[config.mk]
export PLATFORM = ihp-sg13g2
export DESIGN_NAME = fetch_queue
export DESIGN_NICKNAME = d
export VERILOG_FILES = /design/src/rtl/fetch_queue.sv
export SDC_FILE = /design/constraint.sdc
export NUM_CORES = 1
export LEC_CHECK = 0
export ABC_CLOCK_PERIOD_IN_PS = 2050
export BUFFER_PORTS_ARGS = -buffer_cell sg13g2_buf_4
export CAP_MARGIN = 20
export CORE_UTILIZATION = 50
export DETAILED_ROUTE_END_ITERATION = 16
export PLACE_DENSITY = 0.69
export REMOVE_ABC_BUFFERS = 1
export SLEW_MARGIN = 25
export SYNTH_ARGS = -nofsm -noshare
export SYNTH_HDL_FRONTEND = slang
export SYNTH_SLANG_ARGS = --single-unit
[constraint.sdc]
create_clock -name clk -period 2.05 [get_ports clk]
set_clock_uncertainty 0.05 [all_clocks]
set_input_delay 0.41 -clock clk [delete_from_list [all_inputs] [get_ports clk]]
set_output_delay 0.41 -clock clk [all_outputs]
set_load 0.005 [all_outputs]
[src/rtl/fetch_queue.sv]
// Instruction prefetch queue: fetches sequential words from instruction memory
// into a DEPTH-entry circular buffer that feeds decode; redirects flush it.
module fetch_queue #(
    parameter int unsigned     XLEN     = 32,
    parameter int unsigned     DEPTH    = 4,
    parameter logic [XLEN-1:0] RESET_PC = '0
) (
    input  logic                    clk,
    input  logic                    rst,
    output logic                    imem_req,
    output logic [XLEN-1:0]         imem_addr,
    input  logic                    imem_ready,
    input  logic [31:0]             imem_rdata,
    input  logic                    redirect,
    input  logic [XLEN-1:0]         redirect_pc,
    input  logic                    stall_d,
    output logic                    out_valid,
    output logic [31:0]             out_instr,
    output logic [XLEN-1:0]         out_pc,
    output logic [XLEN-1:0]         out_pcplus4,
    output logic [$clog2(DEPTH):0]  count
);

    localparam int unsigned      PTR_W = $clog2(DEPTH);
    localparam int unsigned      CNT_W = PTR_W + 1;
    localparam logic [31:0]      NOP   = 32'h0000_0013;
    localparam logic [CNT_W-1:0] FULL  = CNT_W'(DEPTH);

    logic [XLEN-1:0]  pc;
    logic [PTR_W-1:0] rd_ptr;
    logic [PTR_W-1:0] wr_ptr;
    logic [CNT_W-1:0] cnt;
    logic             pop;
    logic             push;

    logic [XLEN-1:0]  pc_mem    [DEPTH];
    logic [31:0]      instr_mem [DEPTH];

    // Low address bits of the redirect target are dropped on purpose.
    logic unused_redirect_lsbs;
    assign unused_redirect_lsbs = &{1'b0, redirect_pc[1:0]};

    // A pop frees a slot in the same cycle, so a full queue can still fetch.
    always_comb begin
        out_valid = (cnt != '0);
        pop       = out_valid & ~stall_d & ~redirect;
        imem_req  = rst & ~redirect & ((cnt < FULL) | pop);
        push      = imem_req & imem_ready;
    end

    assign imem_addr = {2'b00, pc[XLEN-1:2]};
    assign count     = cnt;

    always_comb begin
        if (out_valid) begin
            out_instr = instr_mem[rd_ptr];
            out_pc    = pc_mem[rd_ptr];
        end else begin
            out_instr = NOP;
            out_pc    = '0;
        end
        out_pcplus4 = out_pc + XLEN'(4);
    end

    always_ff @(posedge clk) begin
        if (!rst) begin
            pc     <= {RESET_PC[XLEN-1:2], 2'b00};
            rd_ptr <= '0;
            wr_ptr <= '0;
            cnt    <= '0;
        end else if (redirect) begin
            pc     <= {redirect_pc[XLEN-1:2], 2'b00};
            rd_ptr <= '0;
            wr_ptr <= '0;
            cnt    <= '0;
        end else begin
            if (push) begin
                wr_ptr <= wr_ptr + PTR_W'(1);
                pc     <= pc + XLEN'(4);
            end
            if (pop) begin
                rd_ptr <= rd_ptr + PTR_W'(1);
            end
            case ({push, pop})
                2'b10:   cnt <= cnt + CNT_W'(1);
                2'b01:   cnt <= cnt - CNT_W'(1);
                default: cnt <= cnt;
            endcase
        end
    end

    // Storage is not reset; validity is tracked by cnt alone.
    always_ff @(posedge clk) begin
        if (push) begin
            pc_mem[wr_ptr]    <= pc;
            instr_mem[wr_ptr] <= imem_rdata;
        end
    end

endmodule
**Word level (Yosys, flattened, before mapping)**

Memories as Yosys holds them, arrays and structs flattened. A register that Yosys moved wholly into a read port is not among the register bits.
Index checks and enable logic that the tools add are counted.

- Add/subtract/negate cells: 6
- $mul: 0
- Divide/modulo/power cells: 0
- Magnitude comparators: 1
- Equal/unequal tests: 2
- Shifts and indexed selects: 0
- Muxes and demuxes: 11
- Bitwise logic cells: 9
- Reduce and logical (&&, ||, !) cells: 4

Operators by type and width:

| kind | number |
|---|---|
| 32-bit two-way mux | 4 |
| 32-bit by 3-bit adder with 32-bit output, second input constant | 2 |
| 2-bit two-way mux | 4 |
| 3-bit one-hot mux with 2 select lines | 1 |
| 1-bit AND | 5 |
| 2-bit by 1-bit adder with 2-bit output, second input constant | 2 |
| 2-bit nonzero test | 2 |
| 3-bit by 1-bit adder with 3-bit output, second input constant | 1 |
| 3-bit < comparator, second input constant | 1 |
| 1-bit NOT | 3 |
| 3-bit nonzero test | 1 |
| 3-bit by 1-bit subtractor with 3-bit output, second input constant | 1 |
| 2-bit by 1-bit equality test with 1-bit output, second input constant | 1 |
| 2-bit equality test, second input constant | 1 |
| 1-bit two-way mux | 2 |
| 2-bit OR reduction | 1 |
| 1-bit OR | 1 |

- Bits in registers: 39
- Bits in latches: 0
- Memory bits (writable): 256
- Bits in read-only memories: 0
- Input bits: 69
- Output and inout bits: 133
- Logic and storage cells: 40
- Memories: 2

Memory list:

| name | words | width | rd ports | clocked after Yosys merged registers in | wr ports | RTL line | text |
|---|---|---|---|---|---|---|---|
| instr_mem | 4 | 32 | 1 | 1 | 1 | 37 | `logic [31:0] instr_mem [DEPTH];` |
| pc_mem | 4 | 32 | 1 | 1 | 1 | 36 | `logic [XLEN-1:0] pc_mem [DEPTH];` |

**Logic depth before layout (Yosys ltp)**

- Depth in word-level cells: 8
- Gate-level depth with buffers: 10
- Depth with buffers taken out: 7

**Worst setup path after synthesis**

OpenSTA, ideal clock, no wires.

- Path kind: flip-flop to output port
- From: reg (tool-made name)
- To: out out_instr[14]
- Arrival time: 1.358 ns
- Required time: 1.590 ns
- Setup slack: 0.232 ns
- Stages on the path, launching flop included: 8
- Buffers on the path: 5
- Path through: dfrbpq_1 -> buf_16 -> buf_4 -> buf_4 -> buf_4 -> buf_2 -> mux4_1 -> and2_1

RTL lines:

| what | RTL line | text |
|---|---|---|
| to (decl) | 18 | `output logic [31:0] out_instr,` |

==> impl_metrics.csv <==
group,metric,value,unit
synth,yosysWarnings,1,
final_layout,multi_input_area,10900,µm²
die,start_util,50.6,%
cts,clkSlewWorstSetupHoldPaths,30,ps
drt,num_vias,9685,
global_route,busiest_layer,"Metal2",
sta,setup_viol_count_final,23,
setup_path,cpLargestDelayFamily,"buffers and inverters",
global_route,antenna_found_initial,0,
global_route,metal3_usage,15.1,%
min_path,hold_path_depth,3,
placement,placed_cells,1642,
drt,drc,0,
synth,synth_common_cells,"287 x dfrbpq_1, 260 x mux2_1, 65 x mux4_1",
die,num_io_pins,202,
status,violations,"setup timing",
cts,root_buffer,"buf_8",
setup_path,end_kind,"primary output",
setup_path,cp-start-kind,"flip-flop",
cts,cts_tree,"built",
sta,worst_slew_pin_slew,478,ps
sta,setup_slack,-252,ps
final_layout,antenna_cells,0,
die,core_area,51800,µm²
synth,synth-seq-cells,287,
final_layout,instances_no_fill,1711,
cts,insertion_delay,300,ps
setup_path,crit_path_top_delay_cell,"mux4_1",
die,chipHeight,264,µm
global_route,grt_first_pass_wirelength,76.9,mm
sta,fmax,0.434,GHz
global_route,globalRoutemetal2Util,23.4,%
setup_path,crit_path_max_fanout,8,
final_layout,drive_above_1_share,19.1,%
global_route,grt_max_degree,9,
setup_path,worst-path-buf-inv,5,
status,outcome,"complete, but fails checks",
drt,post_drt_via_cell_ratio,5.66,
power_and_ir_drop,vdd_ir_drop_max,0.00976,V
sta,hold_viol_final,0,
die,rows,60,
setup_path,critical_path_class,"flip-flop to primary output",
cts,cts_sinks,287,
die,die_w,264,µm
die,dieArea,69700,µm²
drt,drtAntennaViolNets,0,
synth,synth_cell_types,36,
placement,port_buffers,193,
power_and_ir_drop,powerDensity,408,nW/µm²
cts,h-tree-depth,3,
drt,wirelength,50.5,mm
setup_path,cp.depth,10,
final_layout,final_nets,1777,
final_layout,areaGrowthSynthToFinish,29.1,%
placement,place_congestion,0.534,
sta,relSlewSlack,80.9,%
min_path,min_to,"pc[3]",
sta,period_needed,2300,ps
global_route,grt_usage,9.42,%
synth,syn_area_per_cell,23.4,µm²
placement,dp_hpwl,39.2,mm
sta,drv_fanout,0,
setup_path,r2r-start,"count[2]",
job,maxCapViolations,0,
setup_path,rr_worst_depth,11,
synth,synth_area,26200,µm²
setup_path,ff2ff_setup_slack,310,ps
synth,yosysTopAreaCell,"dfrbpq_1",
sta,fin_crit_sh,112,%
global_route,grt-ovfl-total,0,
die,tapCellCount,0,
setup_path,worstPathArrival,1840,ps
synth,yosysTopAreaCellShare,53.6,%
synth,synth_top_flop_cell,"dfrbpq_1",
synth,ys_seq_area_share,53.6,%
synth,syn_inst,1122,
cts,cts_hold_buf,0,
drt,drtPass1Iterations,4,
power_and_ir_drop,p_leak,1380,nW
setup_path,critPathMaxStageDelay,230,ps
final_layout,regArea,14100,µm²
global_route,first_global_vias,10500,
setup_path,rr_endpoint,"count[1]",
final_layout,fillers,2380,
setup_path,crit_top_cell,"buf_8",
cts,cts_buffers,45,
drt,wl_per_cell,29.5,µm
synth,synth_area_leaders,"dfrbpq_1 54%, mux2_1 18%, mux4_1 9.5%",
min_path,min_path_type,"primary input to flip-flop",
setup_path,crit_required,1590,ps
global_route,globalRoutemetal4Util,0,%
cts,clockBufferDepth,3,
synth,synth.most_common_cell,"dfrbpq_1",
drt,drt_iter0_drc,393,
setup_path,crit_chain,"buf_8 -> mux4_1 -> nor4_2 -> buf_8 -> nand3_1 -> buf_8 -> buf_8 -> or3_1 -> a21oi_2 -> buf_8",
power_and_ir_drop,power,13.8,mW
min_path,hold_path.startpoint,"redirect_pc[3]",
sta,rsz0062_at_grt,"yes",
sta,drv_slew,0,
power by group:
group | total (mW) | internal (mW) | switching (mW)
Combinational | 0.886 | 0.517 | 0.369
Sequential | 8.14 | 8.01 | 0.130
Clock | 4.77 | 3.15 | 1.63
sequential cells by signal, summed over array words and instances (netlist names), named ones only:
| register | flops |
|---|---|
| rd_ptr | 2 |
| pc_mem | 120 |
| wr_ptr | 2 |
| pc | 30 |
| instr_mem | 128 |
| count | 3 |
worst max-delay path by stage:
stage | startpoint | to | slack, ps
2_1_floorplan | rst | instr_mem[0][0] | -3250
3_3_place_gp | flip-flop | out_pcplus4[31] | 30
3_5_place_dp | flip-flop | out_pcplus4[31] | -0.4
4_1_cts | flip-flop | out_pcplus4[17] | -230
5_1_grt | flip-flop | out_pcplus4[24] | -360
6_report | flip-flop | out_pcplus4[17] | -250
cells in the final DEF (no fill, tap or decap), types with 4 or more instances in the layout:
| master | count |
|---|---|
| xnor2_1 | 23 |
| nand4_1 | 12 |
| nand3b_1 | 5 |
| a21o_1 | 4 |
| mux2_1 | 260 |
| buf_2 | 33 |
| nor4_2 | 6 |
| buf_4 | 201 |
| tiehi | 287 |
| buf_1 | 111 |
| nor3_1 | 11 |
| a221oi_1 | 9 |
| nor3_2 | 5 |
| nor2b_1 | 13 |
| nand2_1 | 39 |
| dfrbpq_1 | 285 |
| inv_1 | 21 |
| o21ai_1 | 28 |
| and4_1 | 8 |
| a22oi_1 | 12 |
| xor2_1 | 10 |
| nor2_1 | 41 |
| a21oi_1 | 24 |
| or2_1 | 5 |
| nor4_1 | 5 |
| and3_1 | 7 |
| tielo | 6 |
| nand3_1 | 16 |
| mux4_1 | 65 |
| buf_16 | 43 |
| and2_1 | 63 |
| buf_8 | 25 |
| nand2b_1 | 11 |
area by class of cell:
class,count,share of cell area (%)
tie,293,6.29
timing repair buffer,364,13.4
multi-input combinational,695,32.4
clock buffer,49,5.99
inverter,22,0.365
sequential,287,41.6
clock inverter,1,0.0161
logic make-up (layout without fill, tap and decap cells):
kind of cell,after synthesis,after routing,synth area share [%]
muxes,325,325,27.5
DFF,287,287,53.6
and+or+nand+nor,258,258,9.26
buffers and inverters,138,436,4.69
AOI/OAI and AO/OA,79,79,3.06
xor gates and xnor gates,33,33,1.83
other,2,293,0.0554
what timing repair did:
item / in CTS / in global routing
setup endpoints to repair: 58 / 54
gates resized for setup: 32 / 15
pin swaps: 17 / 6
setup buffers: 11 / 8
through the flow:
stage,worst slack (ps),util (%),TNS [ps],area (µm²),hold WS [ps]
after detailed placement,-0.412,60.6,-0.412,31400,232
after CTS,-230,65.0,-4220,33700,210
after global placement,28.6,60.6,0,31400,230
after global routing,-362,65.3,-6680,33800,218
after floorplan,-3250,-,-487880,27200,212
final,-252,65.3,-3970,33800,238
routing by layer:
layer	up-vias	wire length, µm
Metal5	-	0
Metal4	0	575
Metal3	109	22500
Metal2	4380	27400
Metal1	5196	-
worst min-delay path, delay by kind of cell:
family                 cells  cell delay, ps
AND/OR/NAND/NOR            2              90
buffers and inverters      1              60
Note: power is estimated with default switching activity, not from simulation.
